### src/rtl/gnn_pkg.sv
// rtl/gnn_pkg.sv - shared widths, aggregator state encoding and feature vector type
package gnn_pkg;

  localparam int FEAT_SIZE   = 5;
  localparam int MAC_IN_SIZE = 5;
  localparam int MAX_NBR     = 16;

  typedef enum logic [1:0] {
    ACCUM = 2'd0,
    EMIT  = 2'd1,
    DRAIN = 2'd2
  } agg_state_t;

  typedef logic signed [FEAT_SIZE-1:0] feat_t;
  typedef feat_t [3:0] feat_vec_t;

endpackage

### src/rtl/agg_lane.sv
// rtl/agg_lane.sv - one signed accumulator lane with saturating clamp to the MAC width
module agg_lane #(
  parameter int FEAT_SIZE   = gnn_pkg::FEAT_SIZE,
  parameter int MAC_IN_SIZE = gnn_pkg::MAC_IN_SIZE,
  parameter int ACC_SIZE    = gnn_pkg::FEAT_SIZE + $clog2(gnn_pkg::MAX_NBR)
) (
  input  logic                          clk,
  input  logic                          rst_n,
  input  logic                          clr,
  input  logic                          add,
  input  logic signed [FEAT_SIZE-1:0]   f,
  output logic signed [MAC_IN_SIZE-1:0] x,
  output logic                          clamped
);

  localparam logic signed [ACC_SIZE-1:0] HI = ACC_SIZE'((2 ** (MAC_IN_SIZE - 1)) - 1);
  localparam logic signed [ACC_SIZE-1:0] LO = ACC_SIZE'(-(2 ** (MAC_IN_SIZE - 1)));

  logic signed [ACC_SIZE-1:0] acc;

  // Accumulate sign-extended features; clear wins over add.
  always_ff @(posedge clk) begin
    if (!rst_n) begin
      acc <= '0;
    end else if (clr) begin
      acc <= '0;
    end else if (add) begin
      acc <= acc + {{(ACC_SIZE - FEAT_SIZE){f[FEAT_SIZE-1]}}, f};
    end
  end

  // Saturate the running sum into the MAC input range and flag any clamp.
  always_comb begin
    clamped = 1'b0;
    x       = acc[MAC_IN_SIZE-1:0];
    if (acc > HI) begin
      x       = HI[MAC_IN_SIZE-1:0];
      clamped = 1'b1;
    end else if (acc < LO) begin
      x       = LO[MAC_IN_SIZE-1:0];
      clamped = 1'b1;
    end
  end

endmodule

### src/rtl/feature_aggregator.sv
// rtl/feature_aggregator.sv - per-node neighbour feature summation feeding the MAC
module feature_aggregator #(
  parameter int FEAT_SIZE   = gnn_pkg::FEAT_SIZE,
  parameter int MAC_IN_SIZE = gnn_pkg::MAC_IN_SIZE,
  parameter int MAX_NBR     = gnn_pkg::MAX_NBR,
  parameter int ACC_SIZE    = FEAT_SIZE + $clog2(MAX_NBR),
  parameter int CNT_SIZE    = $clog2(MAX_NBR) + 1
) (
  input  logic                          clk,
  input  logic                          rst_n,
  input  logic                          nbr_valid,
  output logic                          nbr_ready,
  input  logic                          nbr_last,
  input  logic signed [FEAT_SIZE-1:0]   f0,
  input  logic signed [FEAT_SIZE-1:0]   f1,
  input  logic signed [FEAT_SIZE-1:0]   f2,
  input  logic signed [FEAT_SIZE-1:0]   f3,
  output logic signed [MAC_IN_SIZE-1:0] x0,
  output logic signed [MAC_IN_SIZE-1:0] x1,
  output logic signed [MAC_IN_SIZE-1:0] x2,
  output logic signed [MAC_IN_SIZE-1:0] x3,
  output logic                          in_ready,
  output logic [CNT_SIZE-1:0]           nbr_count,
  output logic                          sat,
  output logic                          len_err
);

  import gnn_pkg::*;

  agg_state_t          state, state_nxt;
  logic [CNT_SIZE-1:0] cnt;
  logic                force_q;
  logic                accept;
  logic                at_limit;
  logic                lane_add;
  logic                lane_clr;

  logic signed [FEAT_SIZE-1:0]   f_lane     [4];
  logic signed [MAC_IN_SIZE-1:0] x_lane     [4];
  logic                          clamp_lane [4];

  assign f_lane[0] = f0;
  assign f_lane[1] = f1;
  assign f_lane[2] = f2;
  assign f_lane[3] = f3;

  // Ready is a pure state decode: only the single EMIT cycle stalls the stream.
  always_comb begin
    nbr_ready = (state != EMIT);
  end

  assign accept   = nbr_valid && nbr_ready;
  assign at_limit = (cnt == CNT_SIZE'(MAX_NBR - 1));
  assign lane_add = accept && (state == ACCUM);
  assign lane_clr = (state == EMIT);

  for (genvar i = 0; i < 4; i++) begin : g_lane
    agg_lane #(
      .FEAT_SIZE  (FEAT_SIZE),
      .MAC_IN_SIZE(MAC_IN_SIZE),
      .ACC_SIZE   (ACC_SIZE)
    ) u_lane (
      .clk    (clk),
      .rst_n  (rst_n),
      .clr    (lane_clr),
      .add    (lane_add),
      .f      (f_lane[i]),
      .x      (x_lane[i]),
      .clamped(clamp_lane[i])
    );
  end

  // State register.
  always_ff @(posedge clk) begin
    if (!rst_n) state <= ACCUM;
    else        state <= state_nxt;
  end

  // Next state: close on last or at the neighbour limit; a forced close drains the rest.
  always_comb begin
    state_nxt = state;
    case (state)
      ACCUM:   if (accept && (nbr_last || at_limit)) state_nxt = EMIT;
      EMIT:    state_nxt = force_q ? DRAIN : ACCUM;
      DRAIN:   if (accept && nbr_last) state_nxt = ACCUM;
      default: state_nxt = ACCUM;
    endcase
  end

  // Beat count and forced-close flag for the node being accumulated.
  always_ff @(posedge clk) begin
    if (!rst_n) begin
      cnt     <= '0;
      force_q <= 1'b0;
    end else if (state == EMIT) begin
      cnt     <= '0;
      force_q <= 1'b0;
    end else if (lane_add) begin
      cnt <= cnt + 1'b1;
      if (at_limit && !nbr_last) force_q <= 1'b1;
    end
  end

  // Capture the node result during EMIT; it holds until the next node closes.
  always_ff @(posedge clk) begin
    if (!rst_n) begin
      x0        <= '0;
      x1        <= '0;
      x2        <= '0;
      x3        <= '0;
      nbr_count <= '0;
      sat       <= 1'b0;
      len_err   <= 1'b0;
      in_ready  <= 1'b0;
    end else begin
      in_ready <= (state == EMIT);
      if (state == EMIT) begin
        x0        <= x_lane[0];
        x1        <= x_lane[1];
        x2        <= x_lane[2];
        x3        <= x_lane[3];
        nbr_count <= cnt;
        sat       <= clamp_lane[0] | clamp_lane[1] | clamp_lane[2] | clamp_lane[3];
        len_err   <= force_q;
      end
    end
  end

endmodule

### config.mk
export PLATFORM = asap7
export DESIGN_NAME = feature_aggregator
export DESIGN_NICKNAME = d
export VERILOG_FILES = /design/src/rtl/gnn_pkg.sv /design/src/rtl/agg_lane.sv /design/src/rtl/feature_aggregator.sv
export SDC_FILE = /design/constraint.sdc
export NUM_CORES = 1
export LEC_CHECK = 0
export BUFFER_PORTS_ARGS = -buffer_cell BUFx2_ASAP7_75t_R
export CAP_MARGIN = 10
export CORE_ASPECT_RATIO = 1.2
export CORE_MARGIN = 1
export CORE_UTILIZATION = 59
export CORNER = BC
export CTS_CLUSTER_DIAMETER = 10
export DETAILED_ROUTE_END_ITERATION = 16
export PLACE_DENSITY = 0.9
export SLEW_MARGIN = 20
export SYNTH_ARGS = -nofsm -noshare
export SYNTH_HDL_FRONTEND = slang
export SYNTH_SLANG_ARGS = --single-unit
### constraint.sdc
# times in ps, capacitances in fF
create_clock -name clk -period 284 [get_ports clk]
set_clock_uncertainty 10 [all_clocks]
set_input_delay 42.6 -clock clk [delete_from_list [all_inputs] [get_ports clk]]
set_output_delay 42.6 -clock clk [all_outputs]
set_load 0.5 [all_outputs]
==> results of run 1 <==
==> cell usage in the layout, fill, tap and decap left out, drive strengths merged, types with 5 or more instances in the layout <==
master,count
AND2,35
AND3,28
AND4,8
AND5,5
AO21,32
AO32,14
AOI21,14
BUF,70
DFFHQN,72
FA,8
INV,79
MAJ,7
NAND2,32
OA211,24
OAI21,12
OR2,8
OR3,16
OR4,12
XNOR2,17
==> power by group <==
group,switching (mW),internal [mW]
Sequential,0.0340,0.423
Combinational,0.125,0.135
Clock,0.133,0.161
==> worst reg2reg max path, stage by stage (launching register included) <==
cell      delay, ps
DFFHQNx1         46
INVx1            11
AND2x2           18
FAx1             23
INVx1            14
FAx1             26
MAJx2            30
AND5x1           31
AO21x1           15
XNOR2x1          17
AND2x4           16
==> worst min-delay path by stage <==
stage | start | end | slack, ps | cells past startpoint
2_1_floorplan | sat | sat | 24 | 1
3_5_place_dp | sat | sat | 26 | 1
3_3_place_gp | sat | sat | 26 | 1
5_1_grt | nbr_last | force_q | 4 | 3
4_1_cts | nbr_last | force_q | 6 | 3
6_report | nbr_last | force_q | 6 | 3
==> cell families after synthesis <==
kind of cell,count (synthesis),share of synthesized area
compound gates,104,0.192
xor+xnor,21,0.0585
fa+ha+maj,15,0.0432
buf+inv,105,0.106
flops,72,0.356
simple gates,151,0.244
==> area by class of cell <==
class | count | area [um^2] | area share
tap | 80 | 2.33 | 0.0361
clock inverter | 1 | 0.0729 | 0.00113
multi-input combinational | 291 | 31.8 | 0.491
timing repair buffer | 56 | 4.26 | 0.0658
sequential | 72 | 21.0 | 0.325
inverter | 78 | 3.46 | 0.0534
clock buffer | 14 | 1.81 | 0.0280
==> flip-flops by register name, summed over array words and instances, names as in the netlist <==
name	count
cnt	5
force_q	1
g_lane.u_lane.acc	36
in_ready	1
len_err	1
nbr_count	5
sat	1
state	2
x0	5
x1	5
x2	5
x3	5
==> routing by layer <==
metal,track usage,share of wire,vias up
M1,-,-,1626
M2,0.167,0.35,2207
M3,0.199,0.55,183
M4,0.0280,0.063,46
M5,0.0326,0.040,0
M6,0,0,0
M7,0,0,-
==> through the flow <==
step           power, mW  hold WS (ps)  cell area [um^2]
2_1_floorplan      0.702          24.4              59.0
3_3_place_gp       0.725          25.9              62.8
3_5_place_dp       0.730          26.1              62.8
4_1_cts             1.01          5.58              64.7
5_1_grt             1.04          3.87              64.7
6_report            1.01          6.23              64.7
==> run_results.csv, run 1 <==
group,metric,value,unit
setup_path,path_depth,10,
detailed_routing,drcViolationCount,0,
power_and_ir_drop,ir_drop,4.14,mV
synth,synth_top_cell_by_area,"DFFHQNx1",
setup_path,crit_end,"g_lane[0].u_lane.acc[7]",
synth,synth.avg_cell_area,0.126,um^2
clocking,clock-sinks,72,
detailed_routing,wl_per_cell,1.68,um
sta,max_freq,3790,MHz
sta,rsz0062_at_grt,"false",
place,dp_slack,17.0,ps
flow_run,max_cap_violations,0,
layout,fin_cells,592,
detailed_routing,m4_length,63,um
die,coreArea,98.0,um^2
outcome,status,"finished clean",
layout,diodes,0,
sta,fin_setup_tns,0,ps
setup_path,max_stage_delay,46,ps
setup_path,crit_buf_inv,2,
synth,synth_cells,468,
sta,maxSlewHeadroom,0.635,
sta,setup_viol_count_final,0,
synth,synth_area,59.0,um^2
synth,yosys-top-cells-area,"DFFHQNx1 36%, INVx1 5.6%, NAND2x1 4.7%",
place,hpwl,742,um
synth,synth_top_cells_by_count,"75 x INVx1, 72 x DFFHQNx1, 32 x NAND2x1",
synth,yosysMostFrequentCell,"INVx1",
sta,setup_ws,20.5,ps
synth,synth_flop_cell,"DFFHQNx1",
layout,syn_to_final_growth,9.58,%
sta,finalHoldViolCount,0,
power_and_ir_drop,power.density,15600,nW/um^2
clocking,post_cts_resized,0,
setup_path,cp.required,313,ps
clocking,post_cts.repair.setup_buffers,0,
synth,synth_fp_nets,500,
setup_path,r2r_slack,20,ps
clocking,clk_path_buf_depth,2,
grt,grt_use_total,0.0882,
die,num_io_pins,53,
clocking,h-tree-depth,3,
detailed_routing,drtAntennaViolNets,0,
grt,grt-ovfl-total,0,
setup_path,worstSetupEndpointType,"flop",
grt,grt_max_degree,47,
setup_path,crit_fanout,3,
synth,synth.distinct_cells,38,
die,dieArea,144,um^2
setup_path,r2r_start,"g_lane[0].u_lane.acc[0]",
detailed_routing,drtIter0Drc,87,
synth,ys_ff_latch,72,
die,fp.dieH,13.0,um
grt,grt_pass1_wl,1.66,mm
layout,drive_above_1_share,0.336,
clocking,cts_buffers,9,
setup_path,critPathKind,"reg -> reg",
place,port_buffers,52,
sta,worstMarginPinSlew,117,ps
synth,yosys_warnings,1,
die,row_count,40,
detailed_routing,via_per_inst,6.86,
die,initial_core_util,0.602,
place,dp_cells,577,
place,globalplace.congestion,0.525,
sta,fin_crit,264,ps
sta,maxSlewViolCount,0,
synth,async_flop_share,0,
layout,final_util,0.660,
layout,n_fill_cell,492,
setup_path,critPathArrivalTime,293,ps
clocking,path_clk_slew,18,ps
worst_hold_path,hold_class,"in -> reg",
setup_path,crit_family,"adder cells",
setup_path,start_kind,"flop",
setup_path,rr_endpoint,"g_lane[0].u_lane.acc[7]",
sta,finalCritPeriodShare,0.928,
detailed_routing,drtPass1Iterations,3,
detailed_routing,routed_wl,996,um
clocking,hold_buffers,0,
power_and_ir_drop,leakage,42.3,nW
detailed_routing,m3_wirelength,546,um
layout,final_nets,540,
clocking,cts-root-buf,"BUFx4",
synth,yosysSeqAreaShare,0.356,
clocking,cts_tree,"built",
die,die_w,11.1,um
synth,synth_top_area_frac,0.356,
detailed_routing,wl_m2,345,um
setup_path,reg2reg_depth,10,
setup_path,cp_cell_sequence,"INVx1 -> AND2x2 -> FAx1 -> INVx1 -> FAx1 -> MAJx2 -> AND5x1 -> AO21x1 -> XNOR2x1 -> AND2x4",
setup_path,crit_start,"g_lane[0].u_lane.acc[0]",
grt,grt_pass1_vias,3983,
detailed_routing,via_count,4062,
clocking,clk_latency,48,ps
setup_path,critPathSlowestCell,"DFFHQNx1",
No activity file was read; power rests on OpenSTA's default activity.
==> inputs of run 2 (changes only) <==
Settings changed: ABC_AREA set to 1, CORE_UTILIZATION 59 to 55, CTS_CLUSTER_SIZE set to 14, PLACE_DENSITY 0.9 to 0.85.
==> run 2 against run 1 <==
Effect of this change:
- register-to-register slack improved by 31 ps
- sequential power fell by 1%
- synthesized area rose by 9.3%
- global-route usage fell by 0.11 points
- synthesized cell count rose by 12%
- critical path depth rose by 1
- final area rose by 9.1%
- largest cell class unchanged
- largest power group unchanged
==> run_results.csv, run 2 <==
group,metric,value,unit
synth,synth_top_cell_by_area,"DFFHQNx1",
power_and_ir_drop,clkPwrFrac,0.246,
setup_path,critPathKind,"reg -> reg",
grt,grt_pass1_vias,4269,
setup_path,max_stage_delay,49,ps
power_and_ir_drop,sequentialPowerShare,0.445,
flow_run,max_cap_violations,0,
layout,final_cell_mix,"102 x INVx1, 72 x DFFHQNx1, 55 x BUFx2, 47 x AO21x1, 43 x OAI21x1",
synth,synth.avg_cell_area,0.123,um^2
setup_path,crit_buf_inv,2,
sta,maxSlewHeadroom,0.644,
place,dp_cells,643,
die,die_w,11.9,um
sta,finalCritPeriodShare,0.818,
setup_path,crit_family,"simple AND/OR/NAND/NOR gates",
grt,grt_max_degree,37,
synth,synth_fp_nets,557,
clocking,cts-root-buf,"BUFx4",
die,num_io_pins,53,
place,port_buffers,52,
clocking,clock-sinks,72,
sta,holdWs,8.52,ps
layout,regMostFlops,"g_lane.u_lane.acc",
grt,grt_pass1_wl,1.89,mm
worst_hold_path,min_from,"nbr_last",
setup_path,start_kind,"flop",
sta,worstMarginPinSlew,114,ps
layout,syn_to_final_growth,9.33,%
clocking,hold_buffers,1,
clocking,post_cts.repair.setup_buffers,0,
layout,final_util,0.618,
setup_path,critPathSlowestCell,"DFFHQNx1",
sta,max_freq,4310,MHz
setup_path,crit_start,"g_lane[0].u_lane.acc[0]",
grt,grt_use_total,0.0871,
sta,rsz0062_at_grt,"false",
power_and_ir_drop,power_frac_comb,0.309,
sta,fin_crit,232,ps
die,row_count,43,
power_and_ir_drop,p_sw_frac,0.333,
setup_path,cp_cell_sequence,"NOR2x1 -> FAx1 -> INVx1 -> NAND2x1 -> NAND2x1 -> OAI21x1 -> INVx1 -> NAND2x1 -> NAND2x1 -> XOR2x2 -> AOI21x1",
setup_path,crit_fanout,5,
layout,final_nets,601,
power_and_ir_drop,p_int,0.676,mW
layout,drive_above_1_share,0.268,
worst_hold_path,hold_class,"in -> reg",
power_and_ir_drop,ir_drop,6.09,mV
synth,synth.distinct_cells,33,
setup_path,critPathArrivalTime,259,ps
synth,synth_top_area_frac,0.325,
sta,maxSlewViolCount,0,
outcome,status,"finished clean",
detailed_routing,via_count,4296,
detailed_routing,drcViolationCount,0,
die,coreArea,114,um^2
place,hpwl,813,um
detailed_routing,drtIter0Drc,75,
synth,synth_cells,525,
clocking,cts_buffers,9,
die,dieArea,165,um^2
layout,largest_reg_flops,36,
synth,yosysSeqAreaShare,0.325,
clocking,cts_tree,"built",
grt,grt-ovfl-total,0,
synth,synth_top_cells_by_count,"102 x INVx1, 72 x DFFHQNx1, 47 x AO21x1",
synth,synth_area,64.5,um^2
setup_path,cp.required,311,ps
synth,yosys_warnings,1,
detailed_routing,via_per_inst,6.51,
clocking,path_clk_slew,17,ps
place,globalplace.congestion,0.552,
layout,diodes,0,
detailed_routing,drtAntennaViolNets,0,
detailed_routing,wl_per_cell,1.66,um
die,initial_core_util,0.565,
clocking,clk_latency,47,ps
layout,final_common_cell,"INVx1",
clocking,post_cts_resized,0,
clocking,clk_path_buf_depth,2,
sta,fin_setup_tns,0,ps
synth,yosysMostFrequentCell,"INVx1",
synth,ys_ff_latch,72,
die,fp.dieH,13.9,um
clocking,h-tree-depth,3,
power_and_ir_drop,power.density,14400,nW/um^2
power_and_ir_drop,leakage,42.2,nW
synth,async_flop_share,0,
synth,yosys-top-cells-area,"DFFHQNx1 33%, OAI21x1 7.8%, INVx1 6.9%",
sta,finalHoldViolCount,0,
setup_path,worstSetupEndpointType,"flop",
setup_path,r2r_start,"g_lane[0].u_lane.acc[0]",
setup_path,crit_top_cell,"NAND2x1",
sta,setup_viol_count_final,0,
detailed_routing,drtPass1Iterations,4,
synth,synth_flop_cell,"DFFHQNx1",
power_and_ir_drop,p_switching,0.338,mW
layout,fin_cells,660,
detailed_routing,routed_wl,1.09,mm
run 2: cell types whose count changed after synthesis, moves of 16 or more:
cell	before	now
OA211x2	24	1
NOR2x1	4	33
AND2x2	28	4
INVx1	75	102
OAI21x1	12	43
OR3x1	16	0
AO21x1	31	47
OA21x2	4	31
XOR2x2	4	26
run 2: logic make-up (layout without fill, tap and decap cells):
group | Yosys count | in the layout | share of synthesized area
adders and majority gates | 9 | 9 | 0.0273
AOI/OAI and AO/OA | 161 | 161 | 0.266
and+or+nand+nor | 123 | 123 | 0.191
DFF | 72 | 72 | 0.325
buffers and inverters | 126 | 175 | 0.104
xor gates and xnor gates | 34 | 34 | 0.0859
run 2: worst register-to-register path, stage delays in order (launching register included):
cell      delay (ps)
DFFHQNx1          49
NOR2x1            17
FAx1              25
INVx1             19
NAND2x1           13
NAND2x1            8
OAI21x1           22
INVx1             12
NAND2x1           11
NAND2x1            8
XOR2x2            20
AOI21x1            9
run 2: worst paths after layout:
check | endpoint | slack (ps) | depth (start not counted)
worst max register to register | g_lane[0].u_lane.acc[6] | 52 | 11
worst max-delay path | g_lane[0].u_lane.acc[6] | 52 | 11
worst min register to register | x1[3] | 25 | 1
worst min-delay path | state[0] | 9 | 3
run 2: layout make-up:
type                    count  area, um^2
inverters                 104        4.59
clock buffers              14        1.41
flip-flops and latches     72        21.0
multi-input cells         327        36.8
well taps                  86        2.51
repair buffers             55        4.10
fillers                   582        43.6
clock inverters             2       0.146
run 2: layer usage:
metal	track usage	wire, um	share of wire
M2	0.183	387	0.35
M3	0.185	581	0.53
M4	0.0258	89	0.081
M5	0.0289	35	0.032
M6	0	0	0
M7	0	0	0
run 2: stage by stage:
step | instance area (um^2) | power (mW) | setup slack [ps]
finish | 70.5 | 1.01 | 51.8
CTS | 70.5 | 1.02 | 52.0
global placement | 68.9 | 0.772 | 41.2
floorplan | 64.5 | 0.746 | 59.0
detailed placement | 68.9 | 0.778 | 35.6
global route | 70.5 | 1.04 | 36.9
run 2: power by group through the flow:
stage          sequential, mW  combinational [mW]  clock (mW)
2_1_floorplan           0.458               0.287           0
3_3_place_gp            0.463               0.309           0
3_5_place_dp            0.464               0.313           0
4_1_cts                 0.451               0.315       0.252
5_1_grt                 0.453               0.329       0.262
6_report                0.451               0.314       0.250
==> inputs of run 3 (changes only) <==
Settings changed: CORE_UTILIZATION 55 to 54, PLACE_DENSITY 0.85 to 0.87.
Clock period 284 ps to 200 ps, I/O delays scaled along.
==> run 3 against run 2 <==
Effect of this change:
- the run now ends with negative setup slack unresolved
- hold slack lost 3.4 ps
- die area increased by 1.6%
- critical path depth shrank 2
- first-iteration DRC count increased by 56%
- sequential share of layout area down 2.0 points
- combinational power increased by 55%
- register-to-register slack lost 68 ps
- final area is 7.1% higher
- largest cell class unchanged
==> run_results.csv, run 3 (synthesis results as in run 2) <==
group,metric,value,unit
place,hpwl,885,um
layout,n_fill_cell,576,
worst_hold_path,hold_class,"in -> reg",
setup_path,crit_fanout,4,
place,dp_cells,673,
layout,final_nets,646,
layout,fin_cells,707,
detailed_routing,drtIter0Drc,117,
power_and_ir_drop,power.density,22000,nW/um^2
layout,largest_reg_flops,36,
layout,regMostFlops,"g_lane.u_lane.acc",
sta,finalCritPeriodShare,1.08,
detailed_routing,drcViolationCount,0,
sta,rsz0062_at_grt,"true",
detailed_routing,drtPass1Iterations,4,
clocking,cts-root-buf,"BUFx4",
outcome,status,"complete, but fails checks",
sta,fin_setup_tns,-134,ps
grt,grt_pass1_wl,1.92,mm
layout,final_cell_mix,"101 x INVx1, 72 x DFFHQNx1, 63 x BUFx2, 47 x AO21x1, 43 x OAI21x1",
setup_path,r2r_start,"g_lane[3].u_lane.acc[0]",
layout,diodes,0,
clocking,clock-sinks,72,
sta,fin_crit,217,ps
setup_path,start_kind,"flop",
clocking,clk_latency,48,ps
setup_path,max_stage_delay,48,ps
setup_path,reg2reg_depth,9,
detailed_routing,via_count,4429,
outcome,violations,"negative setup slack",
die,die_w,12.0,um
setup_path,r2r_slack,-17,ps
sta,maxSlewHeadroom,0.782,
layout,multiInputGateArea,36.8,um^2
detailed_routing,routed_wl,1.14,mm
sta,finalHoldViolCount,0,
sta,max_freq,4620,MHz
die,initial_core_util,0.547,
clocking,clk_path_buf_depth,2,
grt,grt_use_total,0.0867,
grt,grt_max_degree,34,
layout,drive_above_1_share,0.323,
die,fp.dieH,14.0,um
power_and_ir_drop,leakage,47.4,nW
die,row_count,44,
die,dieArea,167,um^2
place,port_buffers,52,
worst_hold_path,hold_end,"force_q",
clocking,cts_buffers,9,
setup_path,critPathArrivalTime,244,ps
power_and_ir_drop,ir_drop,8.99,mV
grt,grt_pass1_vias,4425,
die,num_io_pins,53,
clocking,cts_tree,"built",
setup_path,critPathSlowestCell,"DFFHQNx1",
worst_hold_path,min_from,"nbr_last",
detailed_routing,wl_per_cell,1.62,um
setup_path,rr_endpoint,"g_lane[3].u_lane.acc[6]",
clocking,h-tree-depth,3,
sta,worstMarginPinSlew,69.7,ps
place,dp_slack,-24.2,ps
place,globalplace.congestion,0.549,
clocking,path_clk_slew,18,ps
die,coreArea,118,um^2
detailed_routing,drtAntennaViolNets,0,
setup_path,crit_top_cell,"NAND2x1",
sta,setup_ws,-16.7,ps
worst_hold_path,min_path_cells,4,
sta,setup_viol_count_final,17,
grt,grt-ovfl-total,0,
detailed_routing,via_per_inst,6.26,
layout,seq_area,21.0,um^2
layout,final_common_cell,"INVx1",
setup_path,critPathKind,"reg -> reg",
setup_path,worstSetupEndpointType,"flop",
flow_run,max_cap_violations,0,
setup_path,cp.required,227,ps
setup_path,cp_cell_sequence,"NOR2x1 -> FAx1 -> INVx1 -> NAND2x1 -> NAND2x1 -> OAI21x1 -> OA21x2 -> XNOR2x2 -> AOI21x1",
layout,syn_to_final_growth,17.1,%
sta,maxSlewViolCount,0,
run 3: metal layers:
| layer | GRT usage | up-vias | wire length (um) |
|---|---|---|---|
| M1 | - | 1824 | - |
| M2 | 0.173 | 2350 | 398 |
| M3 | 0.190 | 215 | 612 |
| M4 | 0.0232 | 40 | 89 |
| M5 | 0.0323 | 0 | 42 |
| M6 | 0 | 0 | 0 |
| M7 | 0 | - | 0 |
run 3: critical path: cells and delay by family, from the launching register on:
| kind | cells | cell delay, ps |
|---|---|---|
| AOI/OAI and AO/OA | 3 | 48 |
| and+or+nand+nor | 3 | 36 |
| DFF | 1 | 48 |
| adders and majority gates | 1 | 22 |
| xor gates and xnor gates | 1 | 25 |
| buffers and inverters | 1 | 17 |
run 3: area by class of cell:
type,count,area share
Multi-Input combinational cell,327,0.487
Sequential cell,72,0.278
Timing Repair Buffer,100,0.107
Inverter,104,0.0610
Tap cell,88,0.0340
Clock buffer,13,0.0299
Clock inverter,3,0.00367
run 3: worst max path at each step:
stage / from / to / cells after the start
2_1_floorplan: g_lane[0].u_lane.acc[0] / g_lane[0].u_lane.acc[6] / 11
3_3_place_gp: f0[0] / g_lane[0].u_lane.acc[8] / 14
3_5_place_dp: f0[0] / g_lane[0].u_lane.acc[8] / 14
4_1_cts: g_lane[3].u_lane.acc[0] / g_lane[3].u_lane.acc[6] / 9
5_1_grt: g_lane[3].u_lane.acc[0] / g_lane[3].u_lane.acc[6] / 9
6_report: g_lane[3].u_lane.acc[0] / g_lane[3].u_lane.acc[6] / 9
run 3: through the flow:
step	instance area, um^2	total power [mW]	hold WS (ps)	utilization
CTS	75.0	1.65	3.86	0.635
global route	75.6	1.70	4.48	0.640
detailed placement	71.6	1.13	25.0	0.606
floorplan	64.5	1.06	20.0	-
finish	75.6	1.66	5.15	0.640
global placement	71.6	1.12	24.7	0.606
run 3: repair_timing:
item / 4_1_cts / 5_1_grt
hold endpoints to repair: 10 / 0
setup buffers: 1 / 6
pin swaps: 13 / 13
hold buffers: 11 / 0
setup endpoints to repair: 17 / 23
gates resized for setup: 0 / 1
run 3: power breakdown:
group / internal (mW) / switching [mW] / leakage (nW)
clock network: 0.317 / 0.218 / 2.27
registers: 0.594 / 0.0435 / 11.7
logic: 0.234 / 0.252 / 33.4
total: 1.15 / 0.514 / 47.4
